The PDK used here is IHP SG13G2 with a modified .lib file: the timing, capacitance and power values were changed, while the .lef, .gds and wire RC files are unchanged. All results below are for the modified .lib, and differ from what the original PDK gives.

<file path="src/rtl/char_buf_pkg.sv">
// Shared types for the character-buffer RAM scheduler: screen geometry, cell
// layout, queued write command and scheduler state.
package char_buf_pkg;

  localparam int DEF_H_CHARS = 80;
  localparam int DEF_V_CHARS = 60;
  localparam int CELL_W      = 12;
  localparam int HCHAR_W     = 7;
  localparam int VCHAR_W     = 6;

  // ASCII code sits in the low byte so a plain character value is also a valid cell
  typedef struct packed {
    logic [3:0] colour;
    logic [7:0] ch;
  } cell_t;

  typedef struct packed {
    logic [HCHAR_W-1:0] hchar;
    logic [VCHAR_W-1:0] vchar;
    cell_t              data;
  } wr_cmd_t;

  typedef enum logic {
    IDLE  = 1'b0,
    CLEAR = 1'b1
  } sched_state_e;

endpackage

</file>
<file path="src/rtl/char_buf_scheduler_if.sv">
// Bundle of VGA read, host write, clear request and RAM port signals around the
// scheduler; slave is the scheduler side, master the surrounding system.
interface char_buf_scheduler_if
  import char_buf_pkg::*;
#(
  parameter int DATA_W = CELL_W
);

  logic               vga_rd_en;
  logic [HCHAR_W-1:0] vga_hchar;
  logic [VCHAR_W-1:0] vga_vchar;

  logic               wr_valid;
  logic               wr_ready;
  logic [HCHAR_W-1:0] wr_hchar;
  logic [VCHAR_W-1:0] wr_vchar;
  logic [DATA_W-1:0]  wr_data;

  logic               clr_req;
  logic [DATA_W-1:0]  clr_data;
  logic               clr_busy;
  logic               err_oob;

  logic               ram_en;
  logic               ram_we;
  logic [HCHAR_W-1:0] ram_hchar;
  logic [VCHAR_W-1:0] ram_vchar;
  logic [DATA_W-1:0]  ram_wdata;

  modport slave (
    input  vga_rd_en, vga_hchar, vga_vchar,
    input  wr_valid, wr_hchar, wr_vchar, wr_data,
    input  clr_req, clr_data,
    output wr_ready, clr_busy, err_oob,
    output ram_en, ram_we, ram_hchar, ram_vchar, ram_wdata
  );

  modport master (
    output vga_rd_en, vga_hchar, vga_vchar,
    output wr_valid, wr_hchar, wr_vchar, wr_data,
    output clr_req, clr_data,
    input  wr_ready, clr_busy, err_oob,
    input  ram_en, ram_we, ram_hchar, ram_vchar, ram_wdata
  );

endinterface

</file>
<file path="src/rtl/char_cmd_fifo.sv">
// Synchronous FIFO of host write commands. Flush discards everything already
// queued but still keeps a push made in the same cycle.
module char_cmd_fifo
  import char_buf_pkg::*;
#(
  parameter int DEPTH = 8
) (
  input  logic    clk,
  input  logic    rst_n,
  input  logic    push,
  input  logic    pop,
  input  logic    flush,
  input  wr_cmd_t push_cmd,
  output wr_cmd_t head,
  output logic    full,
  output logic    empty
);

  localparam int AW = $clog2(DEPTH);

  wr_cmd_t       mem [DEPTH];
  logic [AW-1:0] wr_ptr;
  logic [AW-1:0] rd_ptr;
  logic [AW:0]   count;

  always_ff @(posedge clk or negedge rst_n) begin
    if (!rst_n) begin
      wr_ptr <= '0;
      rd_ptr <= '0;
      count  <= '0;
    end else if (flush) begin
      // Old entries vanish by moving the read pointer up to the write pointer
      rd_ptr <= wr_ptr;
      if (push) wr_ptr <= wr_ptr + AW'(1);
      count  <= {{AW{1'b0}}, push};
    end else begin
      if (push) wr_ptr <= wr_ptr + AW'(1);
      if (pop)  rd_ptr <= rd_ptr + AW'(1);
      count <= count + {{AW{1'b0}}, push} - {{AW{1'b0}}, pop};
    end
  end

  always_ff @(posedge clk) begin
    if (push) mem[wr_ptr] <= push_cmd;
  end

  assign head  = mem[rd_ptr];
  assign full  = (count == (AW+1)'(DEPTH));
  assign empty = (count == '0);

endmodule

</file>
<file path="src/rtl/char_buf_scheduler.sv">
// Single-port character RAM arbiter: VGA reads always win, queued host writes
// and the clear-screen sweep use only the cycles the scan-out leaves free.
module char_buf_scheduler
  import char_buf_pkg::*;
#(
  parameter int H_CHARS    = DEF_H_CHARS,
  parameter int V_CHARS    = DEF_V_CHARS,
  parameter int DATA_W     = CELL_W,
  parameter int FIFO_DEPTH = 8
) (
  input logic                 clk_25M,
  input logic                 rst_n,
  char_buf_scheduler_if.slave bus
);

  sched_state_e       state;
  sched_state_e       state_next;
  logic [HCHAR_W-1:0] clr_h;
  logic [VCHAR_W-1:0] clr_v;
  logic [DATA_W-1:0]  clr_fill;
  logic               err_q;

  logic    fifo_push;
  logic    fifo_pop;
  logic    fifo_flush;
  logic    fifo_full;
  logic    fifo_empty;
  wr_cmd_t fifo_head;
  wr_cmd_t push_cmd;

  logic push_ok;
  logic out_of_range;
  logic free_cycle;
  logic sweep_wr;
  logic sweep_last;

  assign free_cycle   = !bus.vga_rd_en;
  assign push_ok      = bus.wr_valid && bus.wr_ready;
  assign out_of_range = (bus.wr_hchar >= HCHAR_W'(H_CHARS)) || (bus.wr_vchar >= VCHAR_W'(V_CHARS));
  assign fifo_push    = push_ok && !out_of_range;
  assign fifo_flush   = (state == IDLE) && bus.clr_req;
  assign fifo_pop     = (state == IDLE) && !bus.clr_req && free_cycle && !fifo_empty;
  assign sweep_wr     = (state == CLEAR) && free_cycle;
  assign sweep_last   = sweep_wr && (clr_h == HCHAR_W'(H_CHARS - 1)) && (clr_v == VCHAR_W'(V_CHARS - 1));

  assign push_cmd = '{hchar: bus.wr_hchar, vchar: bus.wr_vchar, data: cell_t'(bus.wr_data)};

  char_cmd_fifo #(
    .DEPTH(FIFO_DEPTH)
  ) u_fifo (
    .clk      (clk_25M),
    .rst_n    (rst_n),
    .push     (fifo_push),
    .pop      (fifo_pop),
    .flush    (fifo_flush),
    .push_cmd (push_cmd),
    .head     (fifo_head),
    .full     (fifo_full),
    .empty    (fifo_empty)
  );

  always_ff @(posedge clk_25M or negedge rst_n) begin
    if (!rst_n) state <= IDLE;
    else        state <= state_next;
  end

  always_comb begin
    state_next = state;
    unique case (state)
      IDLE:  if (bus.clr_req) state_next = CLEAR;
      CLEAR: if (sweep_last)  state_next = IDLE;
      default: state_next = IDLE;
    endcase
  end

  // Sweep position and fill value; the fill is captured once so later clr_data changes are ignored
  always_ff @(posedge clk_25M or negedge rst_n) begin
    if (!rst_n) begin
      clr_h    <= '0;
      clr_v    <= '0;
      clr_fill <= '0;
    end else if (fifo_flush) begin
      clr_h    <= '0;
      clr_v    <= '0;
      clr_fill <= bus.clr_data;
    end else if (sweep_wr) begin
      if (clr_h == HCHAR_W'(H_CHARS - 1)) begin
        clr_h <= '0;
        clr_v <= sweep_last ? '0 : clr_v + VCHAR_W'(1);
      end else begin
        clr_h <= clr_h + HCHAR_W'(1);
      end
    end
  end

  always_ff @(posedge clk_25M or negedge rst_n) begin
    if (!rst_n) err_q <= 1'b0;
    else        err_q <= push_ok && out_of_range;
  end

  always_comb begin
    bus.ram_en    = 1'b0;
    bus.ram_we    = 1'b0;
    bus.ram_hchar = '0;
    bus.ram_vchar = '0;
    bus.ram_wdata = '0;
    if (bus.vga_rd_en) begin
      bus.ram_en    = 1'b1;
      bus.ram_hchar = bus.vga_hchar;
      bus.ram_vchar = bus.vga_vchar;
    end else if (fifo_pop) begin
      bus.ram_en    = 1'b1;
      bus.ram_we    = 1'b1;
      bus.ram_hchar = fifo_head.hchar;
      bus.ram_vchar = fifo_head.vchar;
      bus.ram_wdata = fifo_head.data;
    end else if (sweep_wr) begin
      bus.ram_en    = 1'b1;
      bus.ram_we    = 1'b1;
      bus.ram_hchar = clr_h;
      bus.ram_vchar = clr_v;
      bus.ram_wdata = clr_fill;
    end
  end

  assign bus.wr_ready = !fifo_full;
  assign bus.clr_busy = (state == CLEAR);
  assign bus.err_oob  = err_q;

endmodule

</file>
<file path="src/flat_wrapper.sv">
// flat-port wrapper written by rule: the top's interface ports become plain ports
module char_buf_scheduler_flat import char_buf_pkg::*;
#(
  parameter int H_CHARS    = DEF_H_CHARS,
  parameter int V_CHARS    = DEF_V_CHARS,
  parameter int DATA_W     = CELL_W,
  parameter int FIFO_DEPTH = 8
)
  (clk_25M, rst_n, bus_vga_rd_en, bus_vga_hchar, bus_vga_vchar, bus_wr_valid, bus_wr_hchar, bus_wr_vchar, bus_wr_data, bus_clr_req, bus_clr_data, bus_wr_ready, bus_clr_busy, bus_err_oob, bus_ram_en, bus_ram_we, bus_ram_hchar, bus_ram_vchar, bus_ram_wdata);
  char_buf_scheduler_if #(.DATA_W(DATA_W)) bus_i ();
  input logic clk_25M;
  input logic rst_n;
  input wire logic [$bits(bus_i.vga_rd_en)-1:0] bus_vga_rd_en;
  input wire logic [$bits(bus_i.vga_hchar)-1:0] bus_vga_hchar;
  input wire logic [$bits(bus_i.vga_vchar)-1:0] bus_vga_vchar;
  input wire logic [$bits(bus_i.wr_valid)-1:0] bus_wr_valid;
  input wire logic [$bits(bus_i.wr_hchar)-1:0] bus_wr_hchar;
  input wire logic [$bits(bus_i.wr_vchar)-1:0] bus_wr_vchar;
  input wire logic [$bits(bus_i.wr_data)-1:0] bus_wr_data;
  input wire logic [$bits(bus_i.clr_req)-1:0] bus_clr_req;
  input wire logic [$bits(bus_i.clr_data)-1:0] bus_clr_data;
  output wire logic [$bits(bus_i.wr_ready)-1:0] bus_wr_ready;
  output wire logic [$bits(bus_i.clr_busy)-1:0] bus_clr_busy;
  output wire logic [$bits(bus_i.err_oob)-1:0] bus_err_oob;
  output wire logic [$bits(bus_i.ram_en)-1:0] bus_ram_en;
  output wire logic [$bits(bus_i.ram_we)-1:0] bus_ram_we;
  output wire logic [$bits(bus_i.ram_hchar)-1:0] bus_ram_hchar;
  output wire logic [$bits(bus_i.ram_vchar)-1:0] bus_ram_vchar;
  output wire logic [$bits(bus_i.ram_wdata)-1:0] bus_ram_wdata;
  assign bus_i.vga_rd_en = bus_vga_rd_en;
  assign bus_i.vga_hchar = bus_vga_hchar;
  assign bus_i.vga_vchar = bus_vga_vchar;
  assign bus_i.wr_valid = bus_wr_valid;
  assign bus_i.wr_hchar = bus_wr_hchar;
  assign bus_i.wr_vchar = bus_wr_vchar;
  assign bus_i.wr_data = bus_wr_data;
  assign bus_i.clr_req = bus_clr_req;
  assign bus_i.clr_data = bus_clr_data;
  assign bus_wr_ready = bus_i.wr_ready;
  assign bus_clr_busy = bus_i.clr_busy;
  assign bus_err_oob = bus_i.err_oob;
  assign bus_ram_en = bus_i.ram_en;
  assign bus_ram_we = bus_i.ram_we;
  assign bus_ram_hchar = bus_i.ram_hchar;
  assign bus_ram_vchar = bus_i.ram_vchar;
  assign bus_ram_wdata = bus_i.ram_wdata;
  char_buf_scheduler #(.H_CHARS(H_CHARS), .V_CHARS(V_CHARS), .DATA_W(DATA_W), .FIFO_DEPTH(FIFO_DEPTH)) u_core (.clk_25M(clk_25M), .rst_n(rst_n), .bus(bus_i));
endmodule
</file>
<file path="config.mk">
export PLATFORM = ihp-sg13g2
export DESIGN_NAME = char_buf_scheduler_flat
export DESIGN_NICKNAME = d
export VERILOG_FILES = /design/src/rtl/char_buf_pkg.sv /design/src/rtl/char_buf_scheduler_if.sv /design/src/rtl/char_cmd_fifo.sv /design/src/rtl/char_buf_scheduler.sv /design/src/flat_wrapper.sv
export SDC_FILE = /design/constraint.sdc
export NUM_CORES = 1
export LEC_CHECK = 0
export ABC_AREA = 0
export ABC_CLOCK_PERIOD_IN_PS = 3300
export BUFFER_PORTS_ARGS = -buffer_cell sg13g2_buf_4
export CORE_MARGIN = 30
export CORE_UTILIZATION = 64
export CTS_CLUSTER_SIZE = 6
export DETAILED_ROUTE_END_ITERATION = 8
export LIB_FILES = /design/modified/sg13g2_stdcell_typ_1p20V_25C.lib
export PLACE_DENSITY_LB_ADDON = 0.12
export SYNTH_ARGS = -nofsm -noshare
export SYNTH_HDL_FRONTEND = slang
export SYNTH_SLANG_ARGS = --single-unit
export TNS_END_PERCENT = 5
</file>
<file path="constraint.sdc">
create_clock -name clk_25M -period 3.3 [get_ports clk_25M]
set_input_delay 0.66 -clock clk_25M [delete_from_list [all_inputs] [get_ports clk_25M]]
set_output_delay 0.66 -clock clk_25M [all_outputs]
set_load 0.05 [all_outputs]
</file>
<file path="ihp-sg13g2_excerpts/config.mk">
# Excerpt of ihp-sg13g2/config.mk
# The design's config.mk overrides what is set with ?=.
export DONT_USE_CELLS += \
sg13g2_lgcp_1 \
sg13g2_sighold \
sg13g2_slgcp_1 \
sg13g2_dfrbp_2
export MIN_ROUTING_LAYER    ?= Metal2
export MAX_ROUTING_LAYER    ?= Metal5
</file>
<file path="ihp-sg13g2_excerpts/tech.lef">
# Excerpt of ihp-sg13g2/lef/sg13g2_tech.lef
LAYER Metal2
  TYPE ROUTING ;
  DIRECTION VERTICAL ;
  PITCH 0.48 ;
  WIDTH 0.20 ;
END Metal2
LAYER Metal3
  TYPE ROUTING ;
  DIRECTION HORIZONTAL ;
  PITCH 0.42 ;
  WIDTH 0.20 ;
END Metal3
LAYER Metal4
  TYPE ROUTING ;
  DIRECTION VERTICAL ;
  PITCH 0.48 ;
  WIDTH 0.20 ;
END Metal4
LAYER Metal5
  TYPE ROUTING ;
  DIRECTION HORIZONTAL ;
  PITCH 0.42 ;
  WIDTH 0.20 ;
END Metal5
# Excerpt of ihp-sg13g2/lef/sg13g2_stdcell.lef
SITE CoreSite
  CLASS CORE ;
  SIZE 0.48 BY 3.78 ;
END CoreSite
</file>
<file path="ihp-sg13g2_excerpts/setRC.tcl">
# Excerpt of ihp-sg13g2/setRC.tcl
# Resistance in kohm and capacitance in pF, per um of wire. Final timing uses extracted values instead.
set_layer_rc -layer Metal2 -resistance 2.53519E-03 -capacitance 1.69121E-04
set_layer_rc -layer Metal3 -resistance 1.54329E-03 -capacitance 1.82832E-04
set_layer_rc -layer Metal4 -resistance 6.31424E-04 -capacitance 1.66454E-04
set_layer_rc -layer Metal5 -resistance 6.84051E-04 -capacitance 8.57431E-05
set_wire_rc -signal -resistance 2.07259E-03 -capacitance 1.73072E-04
set_wire_rc -clock -resistance 2.48603E-03 -capacitance 1.44812E-04
</file>
<file path="ihp-sg13g2_excerpts/modified/cells.lib">
/* Modified .lib (not the original IHP SG13G2 values) */
/* Excerpt of the modified library that the flow read. Cells: for some kinds of gate, the type with
   the most total area after synthesis of run 1. Some cells of the worst setup path after synthesis
   of run 1 are included. Some of that path's arcs have their delay table, with only the index
   points near the path's slews and loads. Of an arc's conditions, only those that set its delay on
   the path are kept. Further tables are examples, with their first few index points only. Other
   cells, attributes and tables are omitted. */
/* /design/modified/sg13g2_stdcell_typ_1p20V_25C.lib (modified) */
library (sg13g2_stdcell_typ_1p20V_25C) {
  delay_model : table_lookup;
  capacitive_load_unit (1,pf);
  leakage_power_unit : "1pW";
  time_unit : "1ns";
  voltage_unit : "1V";
  nom_voltage : 1.2;
  power_lut_template (POWER_7x7ds1) {
    variable_1 : input_transition_time;
    variable_2 : total_output_net_capacitance;
  }
  lu_table_template (TIMING_DELAY_7x7ds1) {
    variable_1 : input_net_transition;
    variable_2 : total_output_net_capacitance;
  }
  power_lut_template (passive_POWER_7x1ds1) {
    variable_1 : input_transition_time;
  }
  cell (sg13g2_a21o_1) {
    area : 12.7008;
    pin (X) {
      direction : "output";
      function : "((A1*A2)+B1)";
      timing () {
        related_pin : "B1";
        timing_sense : positive_unate;
        timing_type : combinational;
        when : "(A1 * !A2)";
        cell_rise (TIMING_DELAY_7x7ds1) {
          index_1 ("0.0186, 0.0966, 0.174");
          index_2 ("0.001, 0.0234");
          values ( \
            "0.0745804, 0.168047", \
            "0.122598, 0.218264", \
            "0.152562, 0.251519" \
          );
        }
      }
    }
    pin (A1) {
      direction : "input";
      capacitance : 0.00195666;
    }
    pin (A2) {
      direction : "input";
      capacitance : 0.00202128;
    }
    pin (B1) {
      direction : "input";
      capacitance : 0.00189477;
    }
  }
  cell (sg13g2_a22oi_1) {
    area : 10.8486;
    cell_leakage_power : 111.092;
    pin (Y) {
      direction : "output";
      function : "!((A1*A2)+(B1*B2))";
    }
    pin (A1) {
      direction : "input";
      capacitance : 0.0022346;
    }
    pin (A2) {
      direction : "input";
      capacitance : 0.0022289;
    }
    pin (B1) {
      direction : "input";
      capacitance : 0.00218727;
    }
    pin (B2) {
      direction : "input";
      capacitance : 0.00217108;
    }
  }
  cell (sg13g2_and2_1) {
    area : 9.072;
    cell_leakage_power : 81.1899;
    pin (X) {
      direction : "output";
      function : "(A*B)";
      timing () {
        related_pin : "A";
        timing_sense : positive_unate;
        timing_type : combinational;
        cell_rise (TIMING_DELAY_7x7ds1) {
          index_1 ("0.0186, 0.0966");
          index_2 ("0.001, 0.0234");
          values ( \
            "0.0629826, 0.128328", \
            "0.0935628, 0.159833" \
          );
        }
      }
    }
    pin (A) {
      direction : "input";
      capacitance : 0.00272054;
    }
    pin (B) {
      direction : "input";
      capacitance : 0.00271365;
    }
  }
  cell (sg13g2_buf_1) {
    area : 7.2576;
    cell_leakage_power : 55.1585;
    pin (X) {
      direction : "output";
      function : "A";
      timing () {
        related_pin : "A";
        timing_sense : positive_unate;
        timing_type : combinational;
        cell_rise (TIMING_DELAY_7x7ds1) {
          index_1 ("0.0186, 0.0966, 0.174");
          index_2 ("0.001, 0.0234");
          values ( \
            "0.0616291, 0.142991", \
            "0.102888, 0.185043", \
            "0.128697, 0.211766" \
          );
        }
      }
      internal_power () {
        related_pin : "A";
        rise_power (POWER_7x7ds1) {
          index_1 ("0.0186, 0.0966, 0.174");
          index_2 ("0.001, 0.0234, 0.039");
          values ( \
            "0.00708588, 0.00759428, 0.00758122", \
            "0.00674938, 0.0071661, 0.00726133", \
            "0.00679649, 0.00710219, 0.00711288" \
          );
        }
      }
    }
    pin (A) {
      direction : "input";
      capacitance : 0.00239919;
    }
  }
  cell (sg13g2_buf_8) {
    area : 23.5872;
    pin (X) {
      direction : "output";
      function : "A";
      timing () {
        related_pin : "A";
        timing_sense : positive_unate;
        timing_type : combinational;
        cell_rise (TIMING_DELAY_7x7ds1) {
          index_1 ("0.0186, 0.0966");
          index_2 ("0.001, 0.1872");
          values ( \
            "0.0692793, 0.159602", \
            "0.116161, 0.207942" \
          );
        }
      }
    }
    pin (A) {
      direction : "input";
      capacitance : 0.00907973;
    }
  }
  cell (sg13g2_dfrbpq_1) {
    area : 48.9888;
    cell_leakage_power : 265.468;
    pin (Q) {
      direction : "output";
      function : "IQ";
      timing () {
        related_pin : "CLK";
        timing_sense : non_unate;
        timing_type : rising_edge;
        cell_rise (TIMING_DELAY_7x7ds1) {
          index_1 ("0.0186, 0.0966");
          index_2 ("0.001, 0.0234");
          values ( \
            "0.159438, 0.225987", \
            "0.197761, 0.264896" \
          );
        }
      }
    }
    pin (CLK) {
      direction : "input";
      capacitance : 0.00204956;
      internal_power () {
        rise_power (passive_POWER_7x1ds1) {
          index_1 ("0.0186, 0.0966");
          values ( \
            "0.00817463, 0.00788877" \
          );
        }
      }
    }
    pin (D) {
      direction : "input";
      capacitance : 0.00105052;
    }
    pin (RESET_B) {
      direction : "input";
      capacitance : 0.00376413;
    }
    ff (IQ,IQN) {
      clear : "RESET_B'";
      clocked_on : "CLK";
      next_state : "D";
    }
  }
  cell (sg13g2_inv_1) {
    area : 5.4432;
    cell_leakage_power : 28.9815;
    pin (Y) {
      direction : "output";
      function : "!(A)";
      timing () {
        related_pin : "A";
        timing_sense : negative_unate;
        timing_type : combinational;
        cell_rise (TIMING_DELAY_7x7ds1) {
          index_1 ("0.0186, 0.0966");
          index_2 ("0.001, 0.0234");
          values ( \
            "0.0312583, 0.129043", \
            "0.0605468, 0.193616" \
          );
        }
      }
    }
    pin (A) {
      direction : "input";
      capacitance : 0.0026954;
    }
  }
  cell (sg13g2_mux2_1) {
    area : 18.144;
    cell_leakage_power : 155.194;
    pin (X) {
      direction : "output";
      function : "(!S*A0)+(S*A1)";
      timing () {
        related_pin : "A0";
        timing_sense : positive_unate;
        timing_type : combinational;
        cell_rise (TIMING_DELAY_7x7ds1) {
          index_1 ("0.0186, 0.0966, 0.174");
          index_2 ("0.001, 0.0234, 0.039");
          values ( \
            "0.0660981, 0.125182, 0.16232", \
            "0.0958103, 0.155173, 0.192392", \
            "0.116029, 0.176139, 0.213477" \
          );
        }
      }
      internal_power () {
        related_pin : "S";
        rise_power (POWER_7x7ds1) {
          index_1 ("0.0186, 0.0966");
          index_2 ("0.001, 0.0234, 0.039");
          values ( \
            "0.0104383, 0.010876, 0.0109076", \
            "0.0103332, 0.0107487, 0.0108159" \
          );
        }
      }
    }
    pin (A0) {
      direction : "input";
      capacitance : 0.00305861;
    }
    pin (A1) {
      direction : "input";
      capacitance : 0.00317307;
    }
    pin (S) {
      direction : "input";
      capacitance : 0.00555534;
    }
  }
  cell (sg13g2_nand2_1) {
    area : 7.2576;
    cell_leakage_power : 44.6851;
    pin (Y) {
      direction : "output";
      function : "!(A*B)";
      timing () {
        related_pin : "A";
        timing_sense : negative_unate;
        timing_type : combinational;
        cell_fall (TIMING_DELAY_7x7ds1) {
          index_1 ("0.0186, 0.0966");
          index_2 ("0.039, 0.0648");
          values ( \
            "0.246127, 0.384", \
            "0.301532, 0.439615" \
          );
        }
      }
    }
    pin (A) {
      direction : "input";
      capacitance : 0.00271277;
    }
    pin (B) {
      direction : "input";
      capacitance : 0.00279943;
    }
  }
  cell (sg13g2_nor2b_1) {
    area : 9.072;
    cell_leakage_power : 114.627;
    pin (Y) {
      direction : "output";
      function : "!(A+!B_N)";
      timing () {
        related_pin : "A";
        timing_sense : negative_unate;
        timing_type : combinational;
        cell_rise (TIMING_DELAY_7x7ds1) {
          index_1 ("0.0186, 0.0966");
          index_2 ("0.001, 0.0234, 0.039");
          values ( \
            "0.04168, 0.198344, 0.304742", \
            "0.0687398, 0.239965, 0.346499" \
          );
        }
      }
    }
    pin (A) {
      direction : "input";
      capacitance : 0.00219261;
    }
    pin (B_N) {
      direction : "input";
      capacitance : 0.00169945;
    }
  }
  cell (sg13g2_o21ai_1) {
    area : 9.072;
    cell_leakage_power : 81.0496;
    pin (Y) {
      direction : "output";
      function : "!((A1+A2)*B1)";
      timing () {
        related_pin : "A1";
        timing_sense : negative_unate;
        timing_type : combinational;
        cell_rise (TIMING_DELAY_7x7ds1) {
          index_1 ("0.0186, 0.0966");
          index_2 ("0.001, 0.0234, 0.039");
          values ( \
            "0.0601573, 0.201264, 0.297886", \
            "0.0858135, 0.230429, 0.327305" \
          );
        }
      }
    }
    pin (A1) {
      direction : "input";
      capacitance : 0.00289953;
    }
    pin (A2) {
      direction : "input";
      capacitance : 0.00287292;
    }
    pin (B1) {
      direction : "input";
      capacitance : 0.00276028;
    }
  }
  cell (sg13g2_or2_1) {
    area : 9.072;
    pin (X) {
      direction : "output";
      function : "(A+B)";
      timing () {
        related_pin : "B";
        timing_sense : positive_unate;
        timing_type : combinational;
        cell_fall (TIMING_DELAY_7x7ds1) {
          index_1 ("0.174, 0.3294, 0.6408, 1.263");
          index_2 ("0.039, 0.0648, 0.108");
          values ( \
            "0.300388, 0.371998, 0.490533", \
            "0.345046, 0.416932, 0.535884", \
            "0.410712, 0.482099, 0.600598", \
            "0.500539, 0.57271, 0.690465" \
          );
        }
      }
    }
    pin (A) {
      direction : "input";
      capacitance : 0.0017775;
    }
    pin (B) {
      direction : "input";
      capacitance : 0.00165393;
    }
  }
  cell (sg13g2_or3_1) {
    area : 12.7008;
    pin (X) {
      direction : "output";
      function : "(A+B+C)";
      timing () {
        related_pin : "C";
        timing_sense : positive_unate;
        timing_type : combinational;
        cell_rise (TIMING_DELAY_7x7ds1) {
          index_1 ("0.0186, 0.0966");
          index_2 ("0.001, 0.0234");
          values ( \
            "0.0693713, 0.150702", \
            "0.113956, 0.196392" \
          );
        }
      }
    }
    pin (A) {
      direction : "input";
      capacitance : 0.00186785;
    }
    pin (B) {
      direction : "input";
      capacitance : 0.00181989;
    }
    pin (C) {
      direction : "input";
      capacitance : 0.00173022;
    }
  }
  cell (sg13g2_or4_1) {
    area : 14.5152;
    cell_leakage_power : 98.0461;
    pin (X) {
      direction : "output";
      function : "(A+B+C+D)";
    }
    pin (A) {
      direction : "input";
      capacitance : 0.00186325;
    }
    pin (B) {
      direction : "input";
      capacitance : 0.00179795;
    }
    pin (C) {
      direction : "input";
      capacitance : 0.00177436;
    }
    pin (D) {
      direction : "input";
      capacitance : 0.00171525;
    }
  }
  cell (sg13g2_tiehi) {
    area : 7.2576;
    cell_leakage_power : 47.6142;
    pin (L_HI) {
      direction : "output";
      function : "1";
    }
  }
  cell (sg13g2_xnor2_1) {
    area : 14.5152;
    cell_leakage_power : 146.075;
    pin (Y) {
      direction : "output";
      function : "!(A^B)";
      timing () {
        related_pin : "A";
        timing_sense : non_unate;
        timing_type : combinational;
        cell_rise (TIMING_DELAY_7x7ds1) {
          index_1 ("0.0186, 0.0966, 0.174");
          index_2 ("0.001, 0.0234");
          values ( \
            "0.0435169, 0.149132", \
            "0.0655502, 0.174866", \
            "0.0792378, 0.197094" \
          );
        }
      }
    }
    pin (A) {
      direction : "input";
      capacitance : 0.00421634;
    }
    pin (B) {
      direction : "input";
      capacitance : 0.00381623;
    }
  }
}
</file>
Results with the modified .lib:
Word level (Yosys, flattened, before mapping)
Memories as Yosys holds them, arrays and structs flattened.
Index checks and enable logic that the tools add are counted.
{"block": "word_totals", "reg_bits": 37, "mem_bits_rw": 200, "inputBits": 55, "out_inout_bits": 30, "word_cells": 70, "n_memories": 1}
{"block": "op_classes", "addsub": 6, "order_cmp": 2, "n_eq_ne": 3, "n_mux": 28, "bitwise_logic": 1, "reduce_logical": 21}
{"memory": "u_core.u_fifo.mem", "words": 8, "word_bits": 25, "rd": 1, "rd_clocked_by_memory_dff": 0, "write_ports": 1, "line": "char_cmd_fifo.sv:21", "text": "wr_cmd_t mem [DEPTH];"}
{"cell": "$mux W6", "n": 7}
{"cell": "$mux W7", "n": 6}
{"cell": "$mux W12", "n": 3}
{"cell": "$logic_and A1 B1 Y1", "n": 10}
{"cell": "$mux W1", "n": 8}
{"cell": "$add A7 B1 Y7 const B", "n": 1}
{"cell": "$eq A7 B7 Y1 const B", "n": 1}
{"cell": "$ge A7 B7 Y1 const B", "n": 1}
{"cell": "$add A3 B1 Y3 const B", "n": 2}
{"cell": "$add A6 B1 Y6 const B", "n": 1}
{"cell": "$eq A6 B6 Y1 const B", "n": 1}
{"cell": "$ge A6 B6 Y1 const B", "n": 1}
{"cell": "$mux W3", "n": 2}
{"cell": "$reduce_bool A2 Y1", "n": 3}
{"cell": "$logic_not A1 Y1", "n": 5}
{"cell": "$add A4 B1 Y4", "n": 1}
{"cell": "$eq A4 B4 Y1 const B", "n": 1}
{"cell": "$logic_not A4 Y1", "n": 1}
{"cell": "$mux W4", "n": 1}
{"cell": "$sub A4 B1 Y4", "n": 1}
{"cell": "$pmux W1 S2", "n": 1}
{"cell": "$reduce_and A2 Y1", "n": 1}
{"cell": "$logic_or A1 B1 Y1", "n": 1}
{"cell": "$not A1 Y1", "n": 1}

Depth between registers and ports, before layout
Gate-level depths: netlist of run 1.
{"block": "depth", "ltp_word": 8, "ltp_mapped": 9, "mapped_depth_nobuf": 5}

Hierarchy
A second synthesis of run 1 with hierarchy kept.
{"block": "hier_totals", "hier_cells": 797, "hier_area_um2": 20915.5}
{"module": "char_cmd_fifo", "n_inst": 1, "cells_each": 607, "area_each_um2": 18002.4, "seq_area_each_um2": 10287.6}
{"module": "char_buf_scheduler", "n_inst": 1, "cells_each": 190, "area_each_um2": 2913.0, "seq_area_each_um2": 1322.7}

Least setup slack after synthesis of run 1
No wires, ideal clock.
{"block": "synth_timing", "path_type": "in2out", "start": "in bus_vga_rd_en", "end": "out bus_ram_en", "arrival_time_ns": 1.915, "required_ns": 2.640, "setup_slack_ns": 0.725, "stages": 7, "path_buffers": 3, "path_cell_list": "buf_8 -> or3_1 -> buf_1 -> a21o_1 -> buf_1 -> nand2_1 -> or2_1"}
{"block": "synth_between", "elab_chain_len": 5, "elab_cells_between_ends": 7, "cone_classes": "mux (3); reduce/logical (4)"}
{"element": "from (decl)", "line": "flat_wrapper.sv:13", "text": "input wire logic [$bits(bus_i.vga_rd_en)-1:0] bus_vga_rd_en;"}
{"element": "$logic_not A1 Y1", "line": "char_buf_scheduler.sv:37", "text": "assign free_cycle = !bus.vga_rd_en;"}
{"element": "$logic_and A1 B1 Y1 (on tied branches)", "line": "char_buf_scheduler.sv:43, char_buf_scheduler.sv:42"}
{"element": "$mux W1 or $logic_and A1 B1 Y1 (tied branches)", "line": "char_buf_scheduler.sv:117, char_buf_scheduler.sv:42"}
{"element": "$mux W1", "line": "char_buf_scheduler.sv:111", "text": "end else if (fifo_pop) begin"}
{"element": "$mux W1 *", "line": "char_buf_scheduler.sv:107", "text": "if (bus.vga_rd_en) begin"}
{"element": "to (decl)", "line": "flat_wrapper.sv:25", "text": "output wire logic [$bits(bus_i.ram_en)-1:0] bus_ram_en;"}
Mark *: on every way between the ends. The rest lies on a longest branch, timed or not.

Worst setup path in the final report of run 1
{"block": "layout_timing", "start": "in bus_clr_req", "end": "out bus_ram_wdata[7]"}
{"block": "layout_between", "elab_chain_len": 6}
{"element": "from (decl)", "line": "flat_wrapper.sv:20", "text": "input wire logic [$bits(bus_i.clr_req)-1:0] bus_clr_req;"}
{"element": "$logic_not A1 Y1", "line": "char_buf_scheduler.sv:42", "text": "assign fifo_pop = (state == IDLE) && !bus.clr_req && free_cycle && !fifo_empty;"}
{"element": "$logic_and A1 B1 Y1 (3 in a row)", "line": "char_buf_scheduler.sv:42"}
{"element": "$mux W12", "line": "char_buf_scheduler.sv:111"}
{"element": "$mux W12", "line": "char_buf_scheduler.sv:107"}
{"element": "to (decl)", "line": "flat_wrapper.sv:29", "text": "output wire logic [$bits(bus_i.ram_wdata)-1:0] bus_ram_wdata;"}
No other way between the ends.

The excerpt's cells in the synthesized netlist of run 1
{"cell_type": "dfrbpq_1", "n": 237, "total_area_um2": 11610.3}
{"cell_type": "mux2_1", "n": 229, "total_area_um2": 4155.0}
{"cell_type": "buf_1", "n": 51, "total_area_um2": 370.1}
{"cell_type": "a22oi_1", "n": 25, "total_area_um2": 271.2}
{"cell_type": "o21ai_1", "n": 24, "total_area_um2": 217.7}
{"cell_type": "nor2b_1", "n": 17, "total_area_um2": 154.2}
{"cell_type": "nand2_1", "n": 16, "total_area_um2": 116.1}
{"cell_type": "inv_1", "n": 18, "total_area_um2": 98.0}
{"cell_type": "xnor2_1", "n": 6, "total_area_um2": 87.1}
{"cell_type": "and2_1", "n": 4, "total_area_um2": 36.3}
{"cell_type": "a21o_1", "n": 2, "total_area_um2": 25.4}
{"cell_type": "buf_8", "n": 1, "total_area_um2": 23.6}
{"cell_type": "or4_1", "n": 1, "total_area_um2": 14.5}
{"cell_type": "or3_1", "n": 1, "total_area_um2": 12.7}
{"cell_type": "or2_1", "n": 1, "total_area_um2": 9.1}
{"cell_type": "tiehi", "n": 1, "total_area_um2": 7.3}
{"cell_type": "types not in the excerpt (16)", "n": 171, "total_area_um2": 3129.8}
{"cell_type": "total", "n": 805, "total_area_um2": 20338.5}

Worst setup path after synthesis of run 1, arc by arc
No wires, ideal clock.
{"block": "synth_path_start", "path_type": "in2out", "input_arrival_ns": 0.6600}
{"cell_type": "buf_8", "pins": "A->X", "edge_in_out": "rise->rise", "input_transition_ns": 0.0000, "load_pF": 0.0175, "cell_delay_ns": 0.0661, "t_out_ns": 0.7261}
{"cell_type": "or3_1", "pins": "C->X", "edge_in_out": "rise->rise", "input_transition_ns": 0.0266, "load_pF": 0.0024, "cell_delay_ns": 0.0791, "t_out_ns": 0.8052}
{"cell_type": "buf_1", "pins": "A->X", "edge_in_out": "rise->rise", "input_transition_ns": 0.0376, "load_pF": 0.0144, "cell_delay_ns": 0.1204, "t_out_ns": 0.9256}
{"cell_type": "a21o_1", "pins": "B1->X", "edge_in_out": "rise->rise", "input_transition_ns": 0.0846, "load_pF": 0.0024, "cell_delay_ns": 0.1213, "t_out_ns": 1.0469}
{"cell_type": "buf_1", "pins": "A->X", "edge_in_out": "rise->rise", "input_transition_ns": 0.0399, "load_pF": 0.0141, "cell_delay_ns": 0.1207, "t_out_ns": 1.1676}
{"cell_type": "nand2_1", "pins": "A->Y", "edge_in_out": "rise->fall", "input_transition_ns": 0.0834, "load_pF": 0.0516, "cell_delay_ns": 0.3597, "t_out_ns": 1.5273}
{"cell_type": "or2_1", "pins": "B->X", "edge_in_out": "fall->fall", "input_transition_ns": 0.3862, "load_pF": 0.0500, "cell_delay_ns": 0.3876, "t_out_ns": 1.9149}
{"block": "synth_path_end", "arrival_time_ns": 1.9149, "required_ns": 2.6400, "setup_slack_ns": 0.7251}

Results with the modified .lib:
==> impl_metrics.env, run 1 <==
export IMPL_status="completed"
export IMPL_route_detailed_drc=0
export IMPL_cts_setup_buffers=0
export IMPL_syn2layout_area_growth_pct=22.4
export IMPL_grt_pass1_wl_um=55300
export IMPL_post_synth_top_area_cell="dfrbpq_1"
export IMPL_place_area_um2=22900
export IMPL_startpoint_type="input pin"
export IMPL_layout_common_cells="237 x dfrbpq_1, 229 x mux2_1, 200 x tiehi"
export IMPL_grt_max_degree=9
export IMPL_finalClockSkew_ps=9.19
export IMPL_final_common_cell="dfrbpq_1"
export IMPL_slew_headroom_pct=75.6
export IMPL_finish_instance_area_um2=24900
export IMPL_power_density_nw_per_um2=408
export IMPL_netlist_cell_type_count=32
export IMPL_regToRegSetupSlack_ps=1240
export IMPL_cts_root_buf="buf_8"
export IMPL_drv_cap=0
export IMPL_nWellTaps=0
export IMPL_htree_num_levels=3
export IMPL_path_clk_slew_ps=30
export IMPL_cts_made_buffers=49
export IMPL_crit_fanout=8
export IMPL_syn_area_per_cell_um2=25.3
export IMPL_wl_um=36000
export IMPL_rows=47
export IMPL_final_hold_viol_count=0
export IMPL_fmax_ghz=0.343
export IMPL_yosysWarnings=1
export IMPL_wl_metal2_um=18800
export IMPL_crit_arrival_ps=2250
export IMPL_period_share_pct=88.3
export IMPL_dieHeight_um=238
export IMPL_slew_violations=0
export IMPL_ys_ff_latch=237
export IMPL_crit_type="in2out"
export IMPL_ir_worst_vdd_mv=5.33
export IMPL_r2r_start="u_core.u_fifo.count[0]"
export IMPL_synthTopCellsByArea="dfrbpq_1 57%, mux2_1 20%, mux4_1 9.4%"
export IMPL_tns_ps=0
export IMPL_ant_nets=0
export IMPL_drt_pre_antenna_iters=5
export IMPL_clk_latency_ps=400
export IMPL_final_setup_viol_count=0
export IMPL_cts_tree="done"
export IMPL_cts_resized=0
export IMPL_hp_class="reg2reg"
export IMPL_vias_per_cell=6.06
export IMPL_finalPower_w=0.0101
export IMPL_first_iter_violations=311
export IMPL_initial_core_util_pct=64.5
export IMPL_cts_hold_buf=0
export IMPL_drv_fanout=0
export IMPL_antenna_found_initial=0
export IMPL_synth_top_area_share_pct=57.1
export IMPL_cts_sinks=237
export IMPL_ioPinCount=85
export IMPL_crit_required_ps=2640
export IMPL_vias=6860
export IMPL_final_setup_worst_slack_ps=386
export IMPL_drive_gt1_share_pct=13.9
export IMPL_rsz0062_at_grt="no"
export IMPL_tightest_slew_ps=611
export IMPL_die_w_um=238
export IMPL_wl_per_cell_um=31.8
export IMPL_dp_slack_ps=466
export IMPL_fin_nets=1188
export IMPL_coreArea_um2=31600
export IMPL_grt_pass1_vias=7523
export IMPL_grt_use_total_pct=8.32
export IMPL_gp_congestion=0.534
export IMPL_syn_inst=805
export IMPL_endpoint_kind="output port"
export IMPL_dr_wl_metal3_um=16700
export IMPL_hpwl_um=26900
export IMPL_period_minus_slack_ps=2910
export IMPL_fp_dieArea_um2=56800
export IMPL_cp_startpoint="bus_clr_req"
export IMPL_grt_overflow_total=0
export IMPL_wl_metal4_um=599
export IMPL_p_leak_nw=432
export IMPL_ys_seq_area_share_pct=57.1
export IMPL_clockBufferDepth=3
export IMPL_min_from="u_core.u_fifo.mem[4][9]"
export IMPL_io_buffers=84
export IMPL_top_layer="Metal4"
export IMPL_fin_util_pct=78.9
export IMPL_antennaDiodeCount=0
export IMPL_netlist_area_um2=20300
==> flip-flops by register name, indices dropped and copies added (netlist names) <==
register              count
u_core.bus.clr_busy       1
u_core.bus.err_oob        1
u_core.clr_fill          12
u_core.clr_h              7
u_core.clr_v              6
u_core.u_fifo.count       4
u_core.u_fifo.mem       200
u_core.u_fifo.rd_ptr      3
u_core.u_fifo.wr_ptr      3
==> cell usage after synthesis <==
library cell and instances:
a21o_1 2, a21oi_1 25, a21oi_2 1, a22oi_1 25, and2_1 4, and3_1 1
buf_1 51, buf_2 23, buf_4 14, buf_8 1, dfrbpq_1 237, inv_1 18
mux2_1 229, mux4_1 50, nand2_1 16, nand2b_1 7, nand3_1 7, nand3b_1 1
nand4_1 9, nor2_1 18, nor2_2 1, nor2b_1 17, nor3_1 3, nor4_1 4
nor4_2 1, o21ai_1 24, or2_1 1, or3_1 1, or4_1 1, tiehi 1
xnor2_1 6, xor2_1 6
==> routing by layer <==
metal	vias to the layer above	global-route usage, %
Metal5	-	0
Metal4	0	0.0529
Metal3	110	13.7
Metal2	3140	20.1
Metal1	3610	-
==> kinds of logic (layout without fill, tap and decap cells) <==
kind of cell	count (synthesis)	count (layout)	share of synthesized area, %
compound gates	77	77	3.72
xor+xnor	12	12	0.856
buf+inv	107	235	4.44
flops	237	237	57.1
mux	279	279	29.8
other cells	1	200	0.0357
simple gates	92	92	4.07
==> stage by stage <==
stage	cells	hold slack, ps
2_1_floorplan	1004	284
3_3_place_gp	1082	294
3_5_place_dp	1082	297
4_1_cts	1132	306
5_1_grt	1132	311
6_report	1132	303
==> final cells by class <==
cell class,count,area [um^2]
inverter,18,98.0
sequential,237,11600
tie,200,1450
timing repair buffer,167,1880
clock inverter,1,7.26
fill,1114,6660
multi-input combinational,460,7820
clock buffer,49,2030
==> where the power goes <==
group / switching (W) / internal (W) / total [W]
sequential: 0.000520 / 0.00417 / 0.00469
clock: 0.000834 / 0.00241 / 0.00324
combinational: 0.000716 / 0.00149 / 0.00220
==> worst max-delay path, stage by stage <==
cell	delay, ps
buf_4	80
or3_1	240
a21oi_1	530
buf_1	320
a22oi_1	120
inv_1	110
buf_4	190
==> worst paths after layout <==
kind	end	depth (start not counted)
setup / recovery	bus_ram_wdata[7]	7
setup reg to reg	u_core.u_fifo.mem[2][10]	7
hold / removal	u_core.u_fifo.mem[4][9]	1
max in group asynchronous	u_core.clr_fill[6]	3
hold reg to reg	u_core.u_fifo.mem[4][9]	1
min in group asynchronous	u_core.u_fifo.count[1]	1
No activity file was read; power rests on OpenSTA's default activity.
==> run 2, diff against run 1 <==
--- a/config.mk
+++ b/config.mk
@@ -6,12 +6,13 @@
 export NUM_CORES = 1
 export LEC_CHECK = 0
 export ABC_AREA = 0
-export ABC_CLOCK_PERIOD_IN_PS = 3300
+export ABC_CLOCK_PERIOD_IN_PS = 2700
 export BUFFER_PORTS_ARGS = -buffer_cell sg13g2_buf_4
 export CORE_MARGIN = 30
-export CORE_UTILIZATION = 64
+export CORE_UTILIZATION = 59
 export CTS_CLUSTER_SIZE = 6
 export DETAILED_ROUTE_END_ITERATION = 8
+export GPL_ROUTABILITY_DRIVEN = 1
 export LIB_FILES = /design/modified/sg13g2_stdcell_typ_1p20V_25C.lib
 export PLACE_DENSITY_LB_ADDON = 0.12
 export SYNTH_ARGS = -nofsm -noshare
==> constraint.sdc (replaced) <==
create_clock -name clk_25M -period 2.7 [get_ports clk_25M]
set_input_delay 0.54 -clock clk_25M [delete_from_list [all_inputs] [get_ports clk_25M]]
set_output_delay 0.54 -clock clk_25M [all_outputs]
set_load 0.05 [all_outputs]
Results with the modified .lib:
==> impl_metrics.env, run 2 (synthesis gave the netlist of run 1 again) <==
export IMPL_route_detailed_drc=0
export IMPL_drv_cap=0
export IMPL_cts_sinks=237
export IMPL_cts_hold_buf=0
export IMPL_ir_worst_vdd_mv=6.90
export IMPL_wl_um=35400
export IMPL_ant_nets=0
export IMPL_status="completed"
export IMPL_layout_common_cells="237 x dfrbpq_1, 229 x mux2_1, 200 x tiehi"
export IMPL_final_hold_viol_count=0
export IMPL_nWellTaps=0
export IMPL_vias_per_cell=5.92
export IMPL_crit_required_ps=2160
export IMPL_syn2layout_area_growth_pct=22.6
export IMPL_top_regs="u_core.u_fifo.mem x200, u_core.clr_fill x12, u_core.clr_h x7"
export IMPL_slew_headroom_pct=80.8
export IMPL_grt_pass1_wl_um=54500
export IMPL_p_leak_nw=567
export IMPL_first_iter_violations=222
export IMPL_largest_register="u_core.u_fifo.mem"
export IMPL_final_common_cell="dfrbpq_1"
export IMPL_finalClockSkew_ps=11.9
export IMPL_finish_instance_area_um2=24900
export IMPL_cp_startpoint="u_core.u_fifo.rd_ptr[0]"
export IMPL_grt_overflow_total=0
export IMPL_slowest_stage="buf_2"
export IMPL_largest_register_ffs=200
export IMPL_crit_fanout=8
export IMPL_fin_nets=1189
export IMPL_path_clk_slew_ps=30
export IMPL_nFillCells=1356
export IMPL_regToRegSetupSlack_ps=720
export IMPL_drive_gt1_share_pct=13.9
export IMPL_period_share_pct=93.7
export IMPL_crit_chain="buf_2, mux4_1, a21oi_1, o21ai_1, buf_4"
export IMPL_drt_pre_antenna_iters=4
export IMPL_cts_root_buf="buf_8"
export IMPL_clockBufferDepth=3
export IMPL_cts_resized=0
export IMPL_cts_setup_buffers=0
export IMPL_startpoint_type="flip-flop"
export IMPL_r2r_end="u_core.u_fifo.mem[0][12]"
export IMPL_power_density_nw_per_um2=496
export IMPL_r2r_start="u_core.u_fifo.count[0]"
export IMPL_wl_metal4_um=69
export IMPL_gp_congestion=0.534
export IMPL_drv_fanout=0
export IMPL_die_w_um=246
export IMPL_antenna_found_initial=0
export IMPL_critPathMaxStageDelay_ps=380
export IMPL_place_area_um2=22900
export IMPL_cts_made_buffers=49
export IMPL_final_setup_viol_count=0
export IMPL_period_minus_slack_ps=2530
export IMPL_grt_max_degree=9
export IMPL_fp_dieArea_um2=60400
export IMPL_slew_violations=0
export IMPL_endpoint_kind="output port"
export IMPL_rows=49
export IMPL_io_buffers=84
export IMPL_dr_wl_metal3_um=16900
export IMPL_antennaDiodeCount=0
export IMPL_crit_type="reg2out"
export IMPL_cts_tree="done"
export IMPL_vias=6712
export IMPL_tightest_slew_ps=483
export IMPL_initial_core_util_pct=59.3
export IMPL_clk_latency_ps=400
export IMPL_fmax_ghz=0.395
export IMPL_r2r_cells=7
export IMPL_coreArea_um2=34300
export IMPL_tns_ps=0
export IMPL_whs_ps=302
export IMPL_wl_metal2_um=18300
export IMPL_rsz0062_at_grt="no"
export IMPL_hpwl_um=26700
export IMPL_dieHeight_um=246
export IMPL_finalPower_w=0.0124
export IMPL_grt_use_total_pct=7.66
export IMPL_grt_pass1_vias=7534
export IMPL_ioPinCount=85
export IMPL_crit_arrival_ps=1990
export IMPL_wl_per_cell_um=31.2
export IMPL_hp_class="reg2reg"
export IMPL_htree_num_levels=3
export IMPL_crit_end="bus_ram_hchar[0]"
export IMPL_dp_slack_ps=195
export IMPL_final_setup_worst_slack_ps=169
## run 2: area by class of cell
class                   instances  area, um^2  share of cell area [%]
multi-input cells             460        7820                    31.4
inverters                      18        98.0                   0.393
clock buffers                  49        2030                    8.13
tie cells                     200        1450                    5.82
flip-flops and latches        237       11600                    46.6
repair buffers                168        1910                    7.66
clock inverters                 1        7.26                  0.0291
## run 2: worst min path at each step
stage	startpoint	end	slack, ps	cells past startpoint
after floorplan	u_core.clr_fill[0]	u_core.clr_fill[0]	280	1
after global placement	u_core.clr_fill[1]	u_core.clr_fill[1]	300	1
after detailed placement	u_core.clr_fill[6]	u_core.clr_fill[6]	300	1
after CTS	u_core.clr_fill[6]	u_core.clr_fill[6]	300	1
after global routing	bus_clr_data[6]	u_core.clr_fill[6]	290	2
final	u_core.clr_fill[6]	u_core.clr_fill[6]	300	1
## run 2: layer usage
metal / track usage (%) / part of all wire [%] / vias up
Metal2: 17.7 / 52 / 3066
Metal4: 0 / 0.20 / 0
Metal5: 0 / 0 / -
Metal3: 13.4 / 48 / 25
Metal1: - / - / 3621
## run 2: through the flow
stage | utilization [%] | cells
6_report | 72.6 | 1133
5_1_grt | 72.6 | 1133
4_1_cts | 72.6 | 1133
3_5_place_dp | 66.7 | 1083
3_3_place_gp | 66.7 | 1083
2_1_floorplan | - | 1004
## run 2: worst max-delay path, delay by kind of cell, from the launching register on
kind                   cells  cell delay, ps
AO/OA/AOI/OAI              2             450
multiplexers               1             270
buffers and inverters      2             530
flip-flops                 1             340
## run 2: power breakdown
part	internal [W]	total [W]	switching (W)
Clock	0.00295	0.00396	0.00101
Combinational	0.00183	0.00271	0.000881
Sequential	0.00510	0.00571	0.000606
Total	0.00987	0.0124	0.00250
==> run 3, diff against run 2 <==
--- a/config.mk
+++ b/config.mk
@@ -6,11 +6,10 @@
 export NUM_CORES = 1
 export LEC_CHECK = 0
 export ABC_AREA = 0
-export ABC_CLOCK_PERIOD_IN_PS = 2700
+export ABC_CLOCK_PERIOD_IN_PS = 2100
 export BUFFER_PORTS_ARGS = -buffer_cell sg13g2_buf_4
 export CORE_MARGIN = 30
-export CORE_UTILIZATION = 59
-export CTS_CLUSTER_SIZE = 6
+export CORE_UTILIZATION = 54
 export DETAILED_ROUTE_END_ITERATION = 8
 export GPL_ROUTABILITY_DRIVEN = 1
 export LIB_FILES = /design/modified/sg13g2_stdcell_typ_1p20V_25C.lib
==> constraint.sdc (replaced) <==
create_clock -name clk_25M -period 2.1 [get_ports clk_25M]
set_input_delay 0.42 -clock clk_25M [delete_from_list [all_inputs] [get_ports clk_25M]]
set_output_delay 0.42 -clock clk_25M [all_outputs]
set_load 0.05 [all_outputs]
Results with the modified .lib:
==> impl_metrics.env, run 3 (synthesis gave the netlist of run 1 again) <==
export IMPL_status="completed"
export IMPL_clk_latency_ps=380
export IMPL_tns_ps=0
export IMPL_endpoint_kind="output port"
export IMPL_clockBufferDepth=3
export IMPL_p_clk_share_pct=28.4
export IMPL_p_leak_nw=705
export IMPL_grt_pass1_vias=7504
export IMPL_cts_made_buffers=39
export IMPL_finish_instance_area_um2=25100
export IMPL_rsz0062_at_grt="yes"
export IMPL_period_share_pct=98.7
export IMPL_crit_arrival_ps=1650
export IMPL_io_buffers=84
export IMPL_dp_slack_ps=-53.8
export IMPL_fin_cells=1147
export IMPL_min_from="bus_clr_data[10]"
export IMPL_hpwl_um=26800
export IMPL_pwr_share_comb_pct=23.4
export IMPL_slew_headroom_pct=75.6
export IMPL_r2r_cells=6
export IMPL_final_hold_viol_count=0
export IMPL_initial_core_util_pct=54.5
export IMPL_period_minus_slack_ps=2070
export IMPL_slowest_stage="buf_2"
export IMPL_grt_use_total_pct=7.12
export IMPL_r2r_start="u_core.u_fifo.count[0]"
export IMPL_cp_top_family="buffers and inverters"
export IMPL_ir_worst_vdd_mv=11.3
export IMPL_finalClockSkew_ps=9.74
export IMPL_syn2layout_area_growth_pct=23.3
export IMPL_crit_required_ps=1680
export IMPL_grt_max_degree=9
export IMPL_final_common_cell="dfrbpq_1"
export IMPL_ant_nets=0
export IMPL_cts_root_buf="buf_8"
export IMPL_cts_hold_buf=0
export IMPL_switching_share_pct=20.3
export IMPL_nFillCells=1633
export IMPL_vias=6780
export IMPL_layout_common_cells="235 x dfrbpq_1, 229 x mux2_1, 200 x tiehi"
export IMPL_drv_fanout=0
export IMPL_finalPower_w=0.0152
export IMPL_cts_sinks=237
export IMPL_worstHoldPathCells=2
export IMPL_ioPinCount=85
export IMPL_drv_cap=0
export IMPL_wl_per_cell_um=30.6
export IMPL_wl_um=35100
export IMPL_critPathMaxStageDelay_ps=260
export IMPL_power_switching_w=0.00309
export IMPL_place_area_um2=23100
export IMPL_crit_type="reg2out"
export IMPL_final_setup_worst_slack_ps=27.8
export IMPL_crit_chain="buf_8, buf_2, mux4_1, a21oi_1, o21ai_1, buf_4"
export IMPL_route_detailed_drc=0
export IMPL_final_setup_viol_count=0
export IMPL_holdPathEnd="u_core.clr_fill[10]"
export IMPL_antenna_found_initial=0
export IMPL_grt_pass1_wl_um=53500
export IMPL_drt_pre_antenna_iters=6
export IMPL_largest_register_ffs=200
export IMPL_r2r_end="u_core.u_fifo.mem[4][24]"
export IMPL_coreArea_um2=37300
export IMPL_intPower_w=0.0121
export IMPL_startpoint_type="flip-flop"
export IMPL_crit_fanout=8
export IMPL_gp_congestion=0.528
export IMPL_largest_register="u_core.u_fifo.mem"
export IMPL_fin_nets=1201
export IMPL_tightest_slew_ps=613
export IMPL_fp_dieArea_um2=64600
export IMPL_htree_num_levels=3
export IMPL_cts_tree="done"
export IMPL_regToRegSetupSlack_ps=180
export IMPL_nWellTaps=0
export IMPL_power_density_nw_per_um2=607
export IMPL_die_w_um=254
export IMPL_vias_per_cell=5.91
export IMPL_dieHeight_um=254
export IMPL_drive_gt1_share_pct=16.7
export IMPL_fmax_ghz=0.483
export IMPL_worst_path_buf_inv=3
export IMPL_dp_cells=1099
export IMPL_rows=51
export IMPL_hp_class="in2reg"
export IMPL_grt_overflow_total=0
export IMPL_top_regs="u_core.u_fifo.mem x200, u_core.clr_fill x12, u_core.clr_h x7"
export IMPL_path_clk_slew_ps=30
export IMPL_antennaDiodeCount=0
export IMPL_slew_violations=0
export IMPL_first_iter_violations=226
export IMPL_pwr_share_seq_pct=48.2
## run 3: cell types whose count changed in the layout (fill, tap and decap cells not counted), sizes merged
cell / previous run / this run
buf: 217 / 231
## run 3: layer usage
layer / wire length [um] / GRT usage, %
Metal2: 17600 / 15.9
Metal5: 0 / 0
Metal3: 17400 / 12.9
Metal4: 212 / 0
## run 3: layout make-up
class / instances / area (um^2) / area share (%)
Clock inverter: 1 / 7.26 / 0.0289
Multi-Input combinational cell: 460 / 7860 / 31.4
Tie cell: 200 / 1450 / 5.79
Sequential cell: 237 / 11600 / 46.3
Inverter: 18 / 98.0 / 0.391
Timing Repair Buffer: 190 / 2380 / 9.47
Clock buffer: 41 / 1660 / 6.64
## run 3: power by group through the flow
stage               Combinational [W]  Clock [W]  Sequential [W]
global route                  0.00384    0.00451         0.00748
global placement              0.00342          0         0.00735
CTS                           0.00354    0.00435         0.00734
floorplan                     0.00287          0         0.00706
detailed placement            0.00348          0         0.00738
finish                        0.00357    0.00432         0.00732
## run 3: worst max-delay path by stage
stage | startpoint | endpoint | slack [ps] | cells after the start
floorplan | bus_vga_rd_en | bus_ram_en | 5 | 7
finish | u_core.u_fifo.rd_ptr[0] | bus_ram_hchar[6] | 30 | 6
detailed placement | bus_wr_vchar[3] | u_core.u_fifo.mem[4][20] | -50 | 7
CTS | u_core.u_fifo.rd_ptr[0] | bus_ram_vchar[2] | -40 | 7
global placement | bus_wr_valid | u_core.u_fifo.mem[4][20] | -50 | 7
global route | u_core.u_fifo.rd_ptr[0] | bus_ram_vchar[4] | -60 | 7
## run 3: stage by stage
| step | util (%) | hold slack, ps |
|---|---|---|
| after floorplan | - | 284 |
| after CTS | 66.7 | 203 |
| after global placement | 62.1 | 294 |
| after global routing | 67.2 | 182 |
| final | 67.2 | 233 |
| after detailed placement | 62.1 | 295 |
## run 3: what timing repair did
action / CTS / global route
pin swaps: 0 / 3
setup endpoints to repair: 24 / 39
resized for setup: 16 / 25
setup buffers: 0 / 6
cloned: 0 / 0
